### src/rtl/mem_arbiter_pkg.sv
// Shared types, sizes and helpers for the processor-pool memory arbiter.
package mem_arbiter_pkg;

  localparam int unsigned PROC_COUNT  = 4;
  localparam int unsigned BUS_W       = 128;
  localparam int unsigned ELEM_W      = BUS_W / 8;
  localparam int unsigned BE_W        = BUS_W / 8;
  localparam int unsigned ADDR_W      = 16;
  localparam int unsigned IDX_W       = $clog2(PROC_COUNT);
  localparam int unsigned MEM_LAT_DEF = 2;

  typedef logic [ADDR_W-1:0]     addr_t;
  typedef logic [IDX_W-1:0]      idx_t;
  typedef logic [PROC_COUNT-1:0] proc_vec_t;

  typedef enum logic [1:0] {IDLE, ACCESS, WAIT, RESP} arb_state_t;

  // Command presented on the shared memory port
  typedef struct packed {
    addr_t             addr;
    logic [BUS_W-1:0]  wdata;
    logic [BE_W-1:0]   be;
  } mem_cmd_t;

  // Element count minus one -> contiguous low byte enables
  function automatic logic [BE_W-1:0] wr_size_to_be(input logic [2:0] size);
    return BE_W'((32'd1 << ((32'(size) + 32'd1) * (ELEM_W / 8))) - 32'd1);
  endfunction

endpackage

### src/rtl/mem_arbiter_if.sv
// Pool-side request/grant bus plus the shared memory port of the arbiter.
interface mem_arbiter_if import mem_arbiter_pkg::*; ();

  proc_vec_t                        i_req_rd;
  proc_vec_t                        i_req_wr;
  addr_t     [PROC_COUNT-1:0]       i_addr;
  logic      [PROC_COUNT-1:0][BUS_W-1:0] i_wdata;
  proc_vec_t                        i_wr_en;
  logic      [PROC_COUNT-1:0][2:0]  i_wr_size;
  proc_vec_t                        o_grant_rd;
  proc_vec_t                        o_grant_wr;
  logic      [BUS_W-1:0]            o_data;
  addr_t                            o_mem_addr;
  logic      [BUS_W-1:0]            o_mem_wdata;
  logic                             o_mem_we;
  logic      [BE_W-1:0]             o_mem_be;
  logic                             o_mem_re;
  logic      [BUS_W-1:0]            i_mem_rdata;

  modport slave (
    input  i_req_rd, i_req_wr, i_addr, i_wdata, i_wr_en, i_wr_size, i_mem_rdata,
    output o_grant_rd, o_grant_wr, o_data, o_mem_addr, o_mem_wdata, o_mem_we,
           o_mem_be, o_mem_re
  );

  modport master (
    output i_req_rd, i_req_wr, i_addr, i_wdata, i_wr_en, i_wr_size, i_mem_rdata,
    input  o_grant_rd, o_grant_wr, o_data, o_mem_addr, o_mem_wdata, o_mem_we,
           o_mem_be, o_mem_re
  );

endinterface

### src/rtl/mem_arbiter_rr.sv
// Combinational round-robin picker: first requester at or after ptr wins.
module rr_arbiter import mem_arbiter_pkg::*; (
  input  proc_vec_t req,
  input  idx_t      ptr,
  output proc_vec_t grant_c,
  output idx_t      idx_c,
  output logic      valid_c
);

  idx_t cand;

  always_comb begin
    grant_c = '0;
    idx_c   = '0;
    valid_c = 1'b0;
    cand    = '0;
    for (int unsigned k = 0; k < PROC_COUNT; k++) begin
      cand = IDX_W'((32'(ptr) + k) % PROC_COUNT);
      if (!valid_c && req[cand]) begin
        valid_c       = 1'b1;
        idx_c         = cand;
        grant_c[cand] = 1'b1;
      end
    end
  end

endmodule

### src/rtl/mem_arbiter.sv
// Arbitrates per-processor read/write requests onto one shared memory port.
module mem_arbiter import mem_arbiter_pkg::*; #(
  parameter int unsigned MEM_LAT = MEM_LAT_DEF
) (
  input  logic          i_clk,
  input  logic          i_rstn,
  mem_arbiter_if.slave  bus
);

  localparam int unsigned CNT_W = (MEM_LAT > 1) ? $clog2(MEM_LAT) : 1;

  arb_state_t       state_q, state_d;
  idx_t             ptr_q, ptr_d, idx_q, idx_d;
  logic             op_wr_q, op_wr_d;
  logic [CNT_W-1:0] cnt_q, cnt_d;
  proc_vec_t        grant_rd_q, grant_rd_d, grant_wr_q, grant_wr_d;
  logic             we_q, we_d, re_q, re_d;
  mem_cmd_t         cmd_q, cmd_d;
  logic [BUS_W-1:0] data_q, data_d;

  proc_vec_t        req_any_c, arb_grant_c;
  idx_t             arb_idx_c, next_ptr_c;
  logic             arb_valid_c, win_wr_c;

  assign req_any_c = bus.i_req_rd | bus.i_req_wr;

  rr_arbiter u_rr (
    .req     (req_any_c),
    .ptr     (ptr_q),
    .grant_c (arb_grant_c),
    .idx_c   (arb_idx_c),
    .valid_c (arb_valid_c)
  );

  // A winner holding both requests is served as a write first
  assign win_wr_c   = bus.i_req_wr[arb_idx_c];
  assign next_ptr_c = (32'(idx_q) == PROC_COUNT - 1) ? '0 : idx_q + 1'b1;

  always_comb begin
    state_d    = state_q;
    ptr_d      = ptr_q;
    idx_d      = idx_q;
    op_wr_d    = op_wr_q;
    cnt_d      = cnt_q;
    grant_rd_d = '0;
    grant_wr_d = '0;
    we_d       = 1'b0;
    re_d       = 1'b0;
    cmd_d      = cmd_q;
    data_d     = data_q;
    case (state_q)
      IDLE: begin
        if (arb_valid_c) begin
          idx_d       = arb_idx_c;
          op_wr_d     = win_wr_c;
          cmd_d.addr  = bus.i_addr[arb_idx_c];
          cmd_d.wdata = bus.i_wdata[arb_idx_c];
          cmd_d.be    = wr_size_to_be(bus.i_wr_size[arb_idx_c]);
          we_d        = win_wr_c & bus.i_wr_en[arb_idx_c];
          re_d        = ~win_wr_c;
          grant_wr_d  = win_wr_c ? arb_grant_c : '0;
          state_d     = ACCESS;
        end
      end
      ACCESS: begin
        if (op_wr_q) begin
          ptr_d   = next_ptr_c;
          state_d = IDLE;
        end else begin
          cnt_d   = CNT_W'(MEM_LAT - 1);
          state_d = WAIT;
        end
      end
      WAIT: begin
        if (cnt_q == '0) begin
          data_d     = bus.i_mem_rdata;
          grant_rd_d = PROC_COUNT'(1'b1) << idx_q;
          state_d    = RESP;
        end else begin
          cnt_d = cnt_q - 1'b1;
        end
      end
      RESP: begin
        ptr_d   = next_ptr_c;
        state_d = IDLE;
      end
      default: state_d = IDLE;
    endcase
  end

  always_ff @(posedge i_clk or negedge i_rstn) begin
    if (!i_rstn) begin
      state_q    <= IDLE;
      ptr_q      <= '0;
      idx_q      <= '0;
      op_wr_q    <= 1'b0;
      cnt_q      <= '0;
      grant_rd_q <= '0;
      grant_wr_q <= '0;
      we_q       <= 1'b0;
      re_q       <= 1'b0;
      cmd_q      <= '0;
      data_q     <= '0;
    end else begin
      state_q    <= state_d;
      ptr_q      <= ptr_d;
      idx_q      <= idx_d;
      op_wr_q    <= op_wr_d;
      cnt_q      <= cnt_d;
      grant_rd_q <= grant_rd_d;
      grant_wr_q <= grant_wr_d;
      we_q       <= we_d;
      re_q       <= re_d;
      cmd_q      <= cmd_d;
      data_q     <= data_d;
    end
  end

  assign bus.o_grant_rd  = grant_rd_q;
  assign bus.o_grant_wr  = grant_wr_q;
  assign bus.o_data      = data_q;
  assign bus.o_mem_addr  = cmd_q.addr;
  assign bus.o_mem_wdata = cmd_q.wdata;
  assign bus.o_mem_be    = cmd_q.be;
  assign bus.o_mem_we    = we_q;
  assign bus.o_mem_re    = re_q;

endmodule

### src/flat_wrapper.sv
// flat-port wrapper written by rule: the top's interface ports become plain ports
module mem_arbiter_flat import mem_arbiter_pkg::*;
#(
  parameter int unsigned MEM_LAT = MEM_LAT_DEF
)
  (i_clk, i_rstn, bus_i_req_rd, bus_i_req_wr, bus_i_addr, bus_i_wdata, bus_i_wr_en, bus_i_wr_size, bus_i_mem_rdata, bus_o_grant_rd, bus_o_grant_wr, bus_o_data, bus_o_mem_addr, bus_o_mem_wdata, bus_o_mem_we, bus_o_mem_be, bus_o_mem_re);
  mem_arbiter_if bus_i ();
  input  logic i_clk;
  input  logic i_rstn;
  input wire logic [$bits(bus_i.i_req_rd)-1:0] bus_i_req_rd;
  input wire logic [$bits(bus_i.i_req_wr)-1:0] bus_i_req_wr;
  input wire logic [$bits(bus_i.i_addr)-1:0] bus_i_addr;
  input wire logic [$bits(bus_i.i_wdata)-1:0] bus_i_wdata;
  input wire logic [$bits(bus_i.i_wr_en)-1:0] bus_i_wr_en;
  input wire logic [$bits(bus_i.i_wr_size)-1:0] bus_i_wr_size;
  input wire logic [$bits(bus_i.i_mem_rdata)-1:0] bus_i_mem_rdata;
  output wire logic [$bits(bus_i.o_grant_rd)-1:0] bus_o_grant_rd;
  output wire logic [$bits(bus_i.o_grant_wr)-1:0] bus_o_grant_wr;
  output wire logic [$bits(bus_i.o_data)-1:0] bus_o_data;
  output wire logic [$bits(bus_i.o_mem_addr)-1:0] bus_o_mem_addr;
  output wire logic [$bits(bus_i.o_mem_wdata)-1:0] bus_o_mem_wdata;
  output wire logic [$bits(bus_i.o_mem_we)-1:0] bus_o_mem_we;
  output wire logic [$bits(bus_i.o_mem_be)-1:0] bus_o_mem_be;
  output wire logic [$bits(bus_i.o_mem_re)-1:0] bus_o_mem_re;
  assign bus_i.i_req_rd = bus_i_req_rd;
  assign bus_i.i_req_wr = bus_i_req_wr;
  assign bus_i.i_addr = bus_i_addr;
  assign bus_i.i_wdata = bus_i_wdata;
  assign bus_i.i_wr_en = bus_i_wr_en;
  assign bus_i.i_wr_size = bus_i_wr_size;
  assign bus_i.i_mem_rdata = bus_i_mem_rdata;
  assign bus_o_grant_rd = bus_i.o_grant_rd;
  assign bus_o_grant_wr = bus_i.o_grant_wr;
  assign bus_o_data = bus_i.o_data;
  assign bus_o_mem_addr = bus_i.o_mem_addr;
  assign bus_o_mem_wdata = bus_i.o_mem_wdata;
  assign bus_o_mem_we = bus_i.o_mem_we;
  assign bus_o_mem_be = bus_i.o_mem_be;
  assign bus_o_mem_re = bus_i.o_mem_re;
  mem_arbiter #(.MEM_LAT(MEM_LAT)) u_core (.i_clk(i_clk), .i_rstn(i_rstn), .bus(bus_i));
endmodule
### config.mk
export PLATFORM = ihp-sg13g2
export DESIGN_NAME = mem_arbiter_flat
export DESIGN_NICKNAME = d
export VERILOG_FILES = /design/src/rtl/mem_arbiter_pkg.sv /design/src/rtl/mem_arbiter_if.sv /design/src/rtl/mem_arbiter_rr.sv /design/src/rtl/mem_arbiter.sv /design/src/flat_wrapper.sv
export SDC_FILE = /design/constraint.sdc
export NUM_CORES = 1
export LEC_CHECK = 0
export ABC_AREA = 1
export BUFFER_PORTS_ARGS = -buffer_cell sg13g2_buf_2
export CORE_MARGIN = 20
export CORE_UTILIZATION = 30
export CTS_BUF_LIST = sg13g2_buf_8
export DETAILED_ROUTE_END_ITERATION = 8
export GPL_TIMING_DRIVEN = 1
export SYNTH_ARGS = -nofsm -noshare
export SYNTH_HDL_FRONTEND = slang
export SYNTH_SLANG_ARGS = --single-unit
### constraint.sdc
create_clock -name i_clk -period 1.5 [get_ports i_clk]
set_input_delay 0 -clock i_clk [delete_from_list [all_inputs] [get_ports i_clk]]
set_output_delay 0 -clock i_clk [all_outputs]
set_load 0.01 [all_outputs]
== Word-level counts from Yosys, hierarchy flattened ==
Cells that the tools add are included.

* Register bits: 306
* Bits of input ports: 730
* Output and inout bits: 298
* Word-level logic and storage cells: 121

* $add $sub $neg: 7
* Order comparisons: 9
* Equal/unequal tests: 8
* Shift operators: 2
* Multiplexer cells: 57
* Bitwise gates (word level): 7
* Reductions and logical operators: 18

{| class="wikitable"
|+ Operator list
! operator !! number
|-
| 128-bit binary-select mux with 2-bit select || 1
|-
| 128-bit 2-to-1 mux || 1
|-
| 4-bit 2-to-1 mux || 9
|-
| 16-bit binary-select mux with 2-bit select || 1
|-
| 1-bit by 32-bit << shifter with 16-bit output (first input constant) || 1
|-
| 1-bit 2-to-1 mux || 20
|-
| 2-bit 2-to-1 mux || 9
|-
| 16-bit 2-to-1 mux || 1
|-
| 4-bit OR || 4
|-
| 16-bit by 1-bit subtractor with 16-bit output (second input constant) || 1
|-
| 2-bit by 3-bit < comparator with 1-bit output (second input constant) || 5
|-
| 1-bit binary-select mux with 2-bit select || 6
|-
| 2-bit AND reduction || 5
|-
| 1-bit demux with 2-bit select || 4
|-
| 2-bit by 1-bit greater-or-equal comparator with 1-bit output (second input constant) || 4
|-
| 2-bit case mux with 4 select lines || 1
|-
| 1-bit logical AND || 7
|-
| 3-bit binary-select mux with 2-bit select || 1
|-
| 2-bit equality test (second input constant) || 3
|-
| 2-bit by 1-bit adder with 2-bit output (second input constant) || 2
|-
| 2-bit adder (second input constant) || 2
|-
| 3-bit by 1-bit adder with 4-bit output (second input constant) || 1
|-
| 2-bit by 1-bit != test with 1-bit output (second input constant) || 2
|-
| 2-bit != test (second input constant) || 2
|-
| other kinds (11) || 15
|}

== Depth between registers and ports, before layout ==
Gate-level depths: netlist of run 1.

* Depth after elaboration: 18
* Depth in mapped cells: 20
* Depth with buffers taken out: 15

== Hierarchy ==
Synthesis of run 1 repeated with hierarchy kept, for this count alone.

* Cell total of the unflattened synthesis: 1880
* Area total of the unflattened synthesis: 30710.3 µm²

{| class="wikitable"
|+ Modules (own cells, without submodules)
! module !! instances !! cells an instance !! area an instance (µm²) !! sequential area each (µm²)
|-
| mem_arbiter || 1 || 1790 || 29828.5 || 14598.7
|-
| rr_arbiter || 1 || 90 || 881.8 || 0.0
|}

== Least setup slack after synthesis of run 1 ==
OpenSTA, ideal clock, no wires.

* Path type: register to register
* From: register u_core.ptr_q[1]
* To: register u_core.cmd_q, in the netlist u_core.bus.o_mem_wdata[100]
* Setup time: 0.119 ns
* Arrival: 1.464 ns
* Data required time: 1.381 ns
* Slack: -0.084 ns
* Cell stages (with the launch flop): 19
* Path buffers: 6
* Clock period less this slack: 1.584 ns
* Cells stage by stage: dfrbpq_1 > buf_8 > xor2_1 > nand2_2 > nand2_2 > nand2_2 > nor2_2 > nand2_2 > nor2b_1 > buf_8 > nor2_2 > buf_8 > inv_4 > buf_16 > buf_16 > buf_16 > a21oi_2 > o21ai_1 > nand3_1

* Longest elaborated chain between the ends: 14
* Elaborated cells on any way between the ends: 28
* Classes of those cells: add/sub (3); mux (18); reduce/logical (7)

{| class="wikitable"
|+ Ends and longest elaborated chain
! element !! RTL line !! text
|-
| start, declared || mem_arbiter.sv:13 || <nowiki>idx_t ptr_q, ptr_d, idx_q, idx_d;</nowiki>
|-
| start signal, assigned || mem_arbiter.sv:106 || <nowiki>ptr_q <= ptr_d;</nowiki>
|-
| branches (longest 14 deep; another with 2-bit by 1-bit adder with 2-bit output) || n/a ||
|-
| end signal, assigned || mem_arbiter.sv:114 || <nowiki>cmd_q <= cmd_d;</nowiki>
|-
| end, declared || mem_arbiter.sv:18 || <nowiki>mem_cmd_t cmd_q, cmd_d;</nowiki>
|}

Parallel ways; which one is timed is not known. The select of a mux whose other input is x is not followed.
A chain may end at the register's enable or synchronous reset.

== Final worst setup path of run 1 ==
* From: register u_core.ptr_q[0]
* To: register u_core.cmd_q, in the netlist u_core.bus.o_mem_wdata[74]

The elaborated chain is that of the path after synthesis.

==> results.txt, run 1 <==
The number of hold violations in the final report came out at 0. The height of the chip is about 360 um. The post-route core utilization came out at about 59%.

The dominant synthesized flop cell is dfrbpq_1. Setup slack on the worst reg-to-reg path comes out at -0.41 ns. Once routing completed, OpenROAD measured the worst setup slack at -0.407 ns. Static timing analysis puts the maximum clock frequency at between 500 and 600 MHz. The maximum fanout encountered on the critical timing path came out at 7.

The latest clock arrival within the worst-skew pair is about 0.31 ns. The first-pass GRT wire length came out at 226000 um. The tree is rooted in a buf_8. The startpoint identified for the worst hold timing path is bus_i_wdata[13]. The stage delay of the slowest cell on the critical path is between 0.2 and 0.25 ns.

Once the floorplan was initialized, standard cells occupied 30.5% of the core. The well tap count is 0. The number of antenna violations at the first check in global routing came out at 2. The arrival time reported for the critical path endpoint came out at 2.10 ns.

The detailed-route vias per instance is around 6.5. The number of max-slew violations in the final report is 0. The number of antenna cells inserted is 0. The cell family contributing the most delay on the critical path is simple AND/OR/NAND/NOR gates. Of all cell types, the one taking the most synthesized area is dfrbpq_1.

In the post-synthesis netlist, the cell with the most instances is nand2b_1. The first detailed-routing pass ran for 5 iterations. The number of buffers inserted by port buffering is between 1000 and 1500. The path with the worst hold slack has its endpoint at u_core.bus.o_mem_wdata[13]. The number of sinks handled by clock tree synthesis is between 200 and 300. Once placement finished, the instance area stood at approximately 0.042 mm^2. By startpoint and endpoint, the worst setup path is classified as register to register. Counting every net in the synthesized netlist gives approximately 2600.

The minimum hold slack is between 0.04 and 0.05 ns. TritonCTS built the clock tree. For this run, the total global-route usage over all layers was measured as around 16%. Data on the critical path is required at its endpoint by roughly 1.7 ns.

Sorting the synthesized cells by area gives the leading types as dfrbpq_1 48%, nand2b_1 10%, nand3_1 9.5%. In the detailed route, the total length drawn on Metal3 is ~84000 um. Detailed placement ended at an HPWL of roughly 120000 um. Setup repair after global routing could not meet its margin everywhere. The largest net degree at the start of global routing came out at 9. A synthesized cell averages 16.2 um^2. For this design the ratio of total power to cell area is 1080 mW/mm^2.

The final routed DRC violation total came out at 0. The ratio of cells with drive above 1 in the final layout is 39.4%. The total I/O pin count is around 1000. The critical path goes through xor2_1 > inv_2 > nand2_2 > nand2_2 > nor2_2 > nor2b_2 > nand2_2 > nand2_2 > buf_8 > buf_16 > buf_16 > buf_16 > o21ai_1 > o21ai_1 > mux2_1.

The cell count of the worst reg-to-reg path is 15. The largest individual stage delay along the critical path comes from the cell dfrbpq_2. The commonest cells after synthesis are 344 x nand2b_1, 320 x nand3_1, 298 x dfrbpq_1. In this run the tightest slew margin relative to its limit is between 80% and 90%. The checks that failed: negative setup slack. The standard-cell row count came out at 83. The count of state elements after synthesis is roughly 300.

IR analysis of the VDD net gives a maximum drop of about 20 mV. The run finished, with violations left. After clock tree synthesis, the clock-pin slew on the worst setup and hold paths is 0.04 ns.

The final estimated routing congestion in global placement is between 0.6 and 0.7. The worst setup timing slack at the placement stage is -0.465 ns. The number of buffers inserted during clock tree synthesis is 48. After synthesis, the largest area contributor takes up roughly half of total cell area. The number of DRC markers in iteration 0 came out at between 2000 and 3000. The sequential cell area fraction in the yosys report came out at around 48%. Between clock sinks in the finished design, the worst skew comes to approximately 0.012 ns. The total number of nets in the final design is roughly 4600.

The final setup violation count is between 150 and 200. The reg-to-reg critical path endpoint is u_core.bus.o_mem_wdata[74]. The worst register-to-register path begins at u_core.ptr_q[0]. The area of the mapped netlist is about 0.03 mm^2. The Metal2 layer wirelength in the final routing is ~72000 um.

The total number of H-tree levels is 3. Summed over all failing endpoints, the final setup total negative slack is -41.53 ns. Measured along the x axis, the die boundary spans between 300 and 400 um. The area overhead of the layout relative to synthesis came out at 92.7%. The kind of start point of the critical path is a register.

In this run the worst hold path is classified as primary input to register. The number of max-cap violations came out at 0. In the detailed route, the total length drawn on Metal4 is ~23000 um. For this block, the routed nets add up to approximately 180000 um of wire. The core region is between 0.09 and 0.1 mm^2. The slew at the pin with the worst max-slew slack is between 0.2 and 0.3 ns. STA classifies the critical path endpoint as a register. The cell count after synthesis came out at roughly 1900. The most numerous cell type found on the critical path is nand2_2. Counting I/O delays and the setup requirement, the final critical path takes 1.91 ns. After detailed routing, the average wire length per cell comes to 46.9 um. The remaining global-route overflow is 0.

The final route contains between 20000 and 30000 vias. The number of max-fanout violations in the final report is 0. The cell area after layout came out at about 0.059 mm^2. The count of yosys warnings during synthesis is 1.

Summed over all cells, the static leakage comes to between 3000 and 4000 nW. The post-synthesis cell type count came out at 29. The via count of the first global-routing pass is approximately 24000. Counting the fill cells in the layout gives 4329. The clock tree buffer depth is 3. The total buffers and inverters traversed by the critical path is 5. The final critical path takes up 127% of the cycle. The die outline area is ~0.13 mm^2. The remaining number of nets flagged by the antenna check after routing is 0. The number of cells traversed by the worst hold path is 4.
worst min-delay path, delay by kind of cell:
| family | cells | cell delay (ns) |
|---|---|---|
| buffers and inverters | 1 | 0.07 |
| and+or+nand+nor | 1 | 0.05 |
| AOI/OAI and AO/OA | 1 | 0.10 |
| muxes | 1 | 0.09 |
through the flow:
step | power [W] | std cells
after CTS | 0.0568 | 3826
after global routing | 0.0652 | 3856
after floorplan | 0.0317 | 1873
after detailed placement | 0.0433 | 3117
final | 0.0633 | 3856
after global placement | 0.0430 | 3111
area by class of cell:
class	count	area [um^2]	share of cell area, %
clock inverters	2	29.0	0.0495
inverters	115	695	1.19
multi-input cells	1310	13600	23.3
flip-flops and latches	298	14600	24.9
repair buffers	2081	28500	48.6
clock buffers	50	1180	2.01
cells in the final DEF, fill, tap and decap left out, drive strengths merged:
master and count:
nor3 6, a21o 1, nand2b 344, dlygate4sd3 594
nand3b 2, nand3 320, o21ai 151, nand4 1
xor2 1, dfrbpq 298, a21oi 105, mux2 151
buf 1537, inv 117, a22oi 1, xnor2 1
nand2 177, nor2 42, nor2b 7
worst max path at each step:
stage                         start                     endpoint  depth (start not counted)
floorplan           u_core.ptr_q[1]  u_core.bus.o_mem_wdata[100]                         19
global placement    u_core.ptr_q[0]   u_core.bus.o_mem_wdata[67]                         14
detailed placement  u_core.ptr_q[0]   u_core.bus.o_mem_wdata[87]                         17
CTS                 u_core.ptr_q[0]  u_core.bus.o_mem_wdata[117]                         13
global route        u_core.ptr_q[0]   u_core.bus.o_mem_wdata[74]                         15
finish              u_core.ptr_q[0]   u_core.bus.o_mem_wdata[74]                         15
per-layer routing:
layer   vias up  part of all wire (%)  track usage (%)
Metal5        -                   1.1            0.192
Metal4      245                    13             3.27
Metal3     2475                    46             27.9
Metal2    12100                    40             34.8
Metal1    10400                     -                -
sequential cells by signal, summed over array words and instances, names as in the netlist, 2 cells and up:
name and cells:
u_core.bus.o_grant_rd 4, u_core.bus.o_data 128, u_core.bus.o_grant_wr 4, u_core.idx_q 2
u_core.bus.o_mem_be 8, u_core.bus.o_mem_addr 16, u_core.state_q 2, u_core.ptr_q 2
u_core.bus.o_mem_wdata 128
cells by family after synthesis:
logic type	count (synthesis)	share of synthesized area, %
and+or+nand+nor	899	25.9
xor gates and xnor gates	2	0.0955
DFF	298	48.0
muxes	151	9.01
AOI/OAI and AO/OA	258	8.11
buffers and inverters	265	8.89
power breakdown:
group | internal, W | total (W) | switching [W]
logic | 0.0218 | 0.0400 | 0.0183
clock network | 0.00248 | 0.00482 | 0.00233
registers | 0.0165 | 0.0185 | 0.00193
timing repair:
item / 4_1_cts / 5_1_grt
pin swaps: 144 / 111
setup buffers: 80 / 41
hold endpoints to repair: 256 / 2
resized for setup: 315 / 141
hold buffers: 592 / 2
setup endpoints to repair: 162 / 162
Power figures use the tool's default switching activity.
==> run 2, diff against run 1 <==
--- a/config.mk
+++ b/config.mk
@@ -5,12 +5,11 @@
 export SDC_FILE = /design/constraint.sdc
 export NUM_CORES = 1
 export LEC_CHECK = 0
-export ABC_AREA = 1
-export BUFFER_PORTS_ARGS = -buffer_cell sg13g2_buf_2
-export CORE_MARGIN = 20
-export CORE_UTILIZATION = 30
+export BUFFER_PORTS_ARGS = -buffer_cell sg13g2_buf_4
+export CORE_AREA = 20 20 333 336
 export CTS_BUF_LIST = sg13g2_buf_8
 export DETAILED_ROUTE_END_ITERATION = 8
+export DIE_AREA = 0 0 353 356
 export GPL_TIMING_DRIVEN = 1
 export SYNTH_ARGS = -nofsm -noshare
 export SYNTH_HDL_FRONTEND = slang
==> results.txt, run 2 <==
Status: finished, final reports clean (was complete, but fails checks). The sequential cell area fraction in the yosys report was 53.2% (was 48.0%). The average instance area after synthesis was 30.7 um^2 (was 16.2 um^2). The fraction of the cycle the final worst path needs is 97.4% (was 127%).

The count of yosys warnings during synthesis came out at 1 (unchanged). The count of state elements after synthesis is 298 (unchanged). The CTS tree is done (unchanged).

Critical-path cell list: dlygate4sd3_1 > buf_4 > or2_1 > a21o_1 > nand3_1 > buf_4 > buf_16 > buf_8 > buf_8 > buf_8 > mux4_1 > mux2_1 (was xor2_1 > inv_2 > nand2_2 > nand2_2 > nor2_2 > nor2b_2 > nand2_2 > nand2_2 > buf_8 > buf_16 > buf_16 > buf_16 > o21ai_1 > o21ai_1 > mux2_1). The total routing resource utilization after global routing is 13.0% (was 16.3%). The internal portion of total power came out at 0.0333 W (was 0.0408 W). The initial cell density of the core is 28.3% (was 30.5%). The routed length on Metal3 is 68900 um (was 84000 um). The stage delay of the slowest cell on the critical path came out at 0.41 ns (was 0.23 ns). The aggregate routed wire length is 130000 um (was 181000 um).

The number of max-slew violations in the final report came to 0 (unchanged). The area fraction of the dominant cell type after synthesis came out at 53.2% (was 48.0%). The placeable core region came to 0.0969 mm^2 (was 0.0997 mm^2). RSZ-0062 raised after global routing: yes (unchanged). The switching power was 0.0125 W (was 0.0225 W). The total number of H-tree levels is 3 (unchanged). The number of antenna cells inserted came out at 0 (unchanged). The clock network fraction of total power is 10.0% (was 7.6%). The cell taking the most area after synthesis is dfrbpq_1 (unchanged). The kind of start point of the critical path is a primary input (was register). The clock tree buffer depth is 3 (unchanged). The remaining global-route overflow is 0 (unchanged).

The number of iterations in the first detailed-routing pass came out at 5 (unchanged). The worst-path cell with the longest stage delay is dlygate4sd3_1 (was dfrbpq_2). The minimum clock period came out at 1.46 ns (was 1.91 ns). The setup clock skew after layout was 0.0134 ns (was 0.0120 ns). The detailed-route vias per instance is 6.02 (was 6.54).

The minimum hold slack came out at 0.0414 ns (was 0.0424 ns). The total I/O pin count came out at 1028 (unchanged). The post-synthesis cell type count came out at 25 (was 29). The number of max-fanout violations in the final report is 0 (unchanged). The sequential power share came out at 39.8% (was 29.2%). The cell area after layout came to 0.0475 mm^2 (was 0.0586 mm^2). The final estimated routing congestion in global placement is 0.727 (was 0.689). The Metal2 layer wirelength in the final routing came out at 59000 um (was 71700 um).

Leading cell types by count after synthesis: 298 x dfrbpq_1, 272 x mux2_1, 149 x mux4_1 (was 344 x nand2b_1, 320 x nand3_1, 298 x dfrbpq_1). The kind of capture point of the worst setup path is a register (unchanged). The cell count after synthesis came to 894 (was 1873). The top achievable clock speed is 685 MHz (was 524 MHz). The placed wire-length estimate came to 110000 um (was 116000 um).

The height of the chip came out at 356 um (was 358 um). The switching fraction of total power is 27.3% (was 35.6%). The areal power density over the cells is 963 mW/mm^2 (was 1080 mW/mm^2). The cell family contributing the most delay on the critical path was buffers and inverters (was simple AND/OR/NAND/NOR gates). Leading post-synthesis cells by cell area: dfrbpq_1 53%, mux4_1 21%, mux2_1 18% (was dfrbpq_1 48%, nand2b_1 10%, nand3_1 9.5%). The standard-cell row count came out at 82 (was 83). The clock input transition at the sequential cells of the worst setup and hold paths is 0.03 ns (was 0.04 ns).

The area occupied by multi-input gates is 0.0114 mm^2 (was 0.0136 mm^2). The area of placed instances came out at 0.0431 mm^2 (was 0.0422 mm^2). The area of the mapped netlist is 0.0274 mm^2 (was 0.0304 mm^2). The ratio of cells with drive above 1 in the final layout came out at 52.6% (was 39.4%). The arrival time reported for the critical path endpoint came out at 1.66 ns (was 2.10 ns).

The latest clock arrival within the worst-skew pair came out at 0.31 ns (about the same). The most common library cell in the layout ignoring fill and taps was buf_4 (was buf_2). The worst ir drop on vdd came out at 30.1 mV (was 20.4 mV). The die outline area is 0.126 mm^2 (was 0.128 mm^2). The number of antenna violations at the first check in global routing was 0 (was 2). The top routing layer in use is Metal5 (unchanged). The number of hold violations in the final report is 0 (unchanged). The area overhead of the layout relative to synthesis came out at 73.2% (was 92.7%). The number of buffers inserted during clock tree synthesis came to 47 (was 48). The final routed DRC violation total is 0 (unchanged).

The share of total power in combinational logic came to 50.2% (was 63.2%). The largest net degree at the start of global routing came out at 9 (unchanged). The number of sinks handled by clock tree synthesis came to 298 (unchanged). The vias after detailed routing came out at 13600 (was 25200). The cell leakage power is 3650 nW (was 3410 nW). The number of DRC markers in iteration 0 came out at 734 (was 2840). The number of buffers inserted by port buffering came out at 1027 (unchanged). The dominant synthesized flop cell is dfrbpq_1 (unchanged). The first-pass GRT wire length is 168000 um (was 226000 um). The worst setup slack for register-to-register paths came to 0.07 ns (was -0.41 ns).

The average wire per standard cell came out at 57.7 um (was 46.9 um). The area taken by flip-flops and latches is 0.0146 mm^2 (about the same). The number of max-cap violations came to 0 (unchanged). The classification of the worst setup path is primary input to register (was register to register). The number of nets produced by synthesis came out at 1624 (was 2603). The total of fill cells in the finished design came out at 5069 (was 4329). The remaining number of nets flagged by the antenna check after routing came out at 0 (unchanged).

The total number of nets in the final design is 2982 (was 4584). The width of the die is 353 um (was 358 um). The library cell appearing most often on the critical path is buf_8 (was nand2_2). The most common cell in the netlist was dfrbpq_1 (was nand2b_1).

The total buffers and inverters traversed by the critical path is 7 (was 5). The path class of the lowest-slack min-delay path is primary input to register (unchanged). The via count of the first global-routing pass is 15200 (was 24300).

Most frequent cells in the layout: 1037 x buf_4, 296 x dfrbpq_1, 272 x mux2_1 (was 1084 x buf_2, 594 x dlygate4sd3_1, 336 x nand2b_1). The routed length on Metal4 came to 2030 um (was 23300 um). The worst max-slew margin expressed relative to the limit came out at 89.2% (was 88.3%).

The required arrival time at the worst endpoint came out at 1.69 ns (was 1.70 ns). The well tap count is 0 (unchanged). The clock root buffer is buf_8 (unchanged). The slew at the pin with the worst max-slew slack came out at 0.272 ns (was 0.294 ns). The final setup violation count is 0 (was 159).

The maximum fanout encountered on the critical timing path is 8 (was 7).
-- run 2: changes by cell type after synthesis, moves of 14 or more --
cell      before  now
buf_8         25    5
buf_4         41   27
mux2_1       151  272
buf_1         42   11
mux4_1         0  149
a21oi_1       83    2
nand2_1      163   16
inv_1        111    9
nand3_1      320    1
a21oi_2       22    0
o21ai_1      151   22
nand2b_1     344    2
nor2_1        35   11
-- run 2: kinds of logic after synthesis --
logic type,synth area share [%]
AO/OA/AOI/OAI,1.23
XOR/XNOR,0.0529
buffers and inverters,5.27
flip-flops,53.2
multiplexers,38.7
AND/OR/NAND/NOR,1.55
-- run 2: through the flow --
| stage | total power (W) | util [%] | setup TNS [ns] | setup slack, ns | instances |
|---|---|---|---|---|---|
| after floorplan | 0.0302 | - | 0 | 0.275 | 894 |
| after global placement | 0.0400 | 44.5 | 0 | 0.0202 | 2016 |
| after detailed placement | 0.0402 | 44.5 | -2.29 | -0.313 | 2018 |
| after global routing | 0.0474 | 49.1 | -0.189 | -0.0327 | 2255 |
| after CTS | 0.0453 | 48.3 | 0 | 0.0216 | 2219 |
| final | 0.0457 | 49.1 | 0 | 0.0396 | 2255 |
-- run 2: layout make-up --
cell class	instances	area share (%)
clock inverter	3	0.0458
clock buffer	49	2.43
sequential	298	30.7
inverter	9	0.107
multi-input combinational	507	24.0
timing repair buffer	1389	42.7
-- run 2: worst min-delay path: cells and delay by family --
kind	cells	cell delay (ns)
buffers and inverters	1	0.06
muxes	2	0.22
-- run 2: final timing paths --
kind,from,end,cells after the start
worst max-delay path,bus_i_req_wr[3],u_core.bus.o_mem_wdata[102],12
worst min-delay path,bus_i_wdata[323],u_core.bus.o_mem_wdata[67],3
worst max register to register,u_core.ptr_q[1],u_core.bus.o_mem_wdata[102],10
worst min register to register,u_core.bus.o_mem_wdata[68],u_core.bus.o_mem_wdata[68],1
max in group asynchronous,i_rstn,u_core.bus.o_data[90],4
min in group asynchronous,i_rstn,u_core.bus.o_mem_wdata[74],2
-- run 2: repair_timing --
action / CTS / global route
gates resized for setup: 8 / 29
setup endpoints to repair: 25 / 85
pin swaps: 1 / 5
setup buffers: 3 / 12
hold endpoints to repair: 137 / 18
hold buffers: 146 / 25
-- run 2: power by group through the flow --
stage / combinational (W) / clock (W) / sequential [W]
after detailed placement: 0.0220 / 0 / 0.0182
final: 0.0230 / 0.00457 / 0.0182
after CTS: 0.0225 / 0.00456 / 0.0181
after global routing: 0.0241 / 0.00489 / 0.0185
after global placement: 0.0219 / 0 / 0.0181
after floorplan: 0.0120 / 0 / 0.0182
-- run 2: routing by layer --
metal,up-vias,GRT usage [%]
Metal3,265,24.6
Metal1,6592,-
Metal4,2,0.141
Metal5,-,0
Metal2,6724,27.2
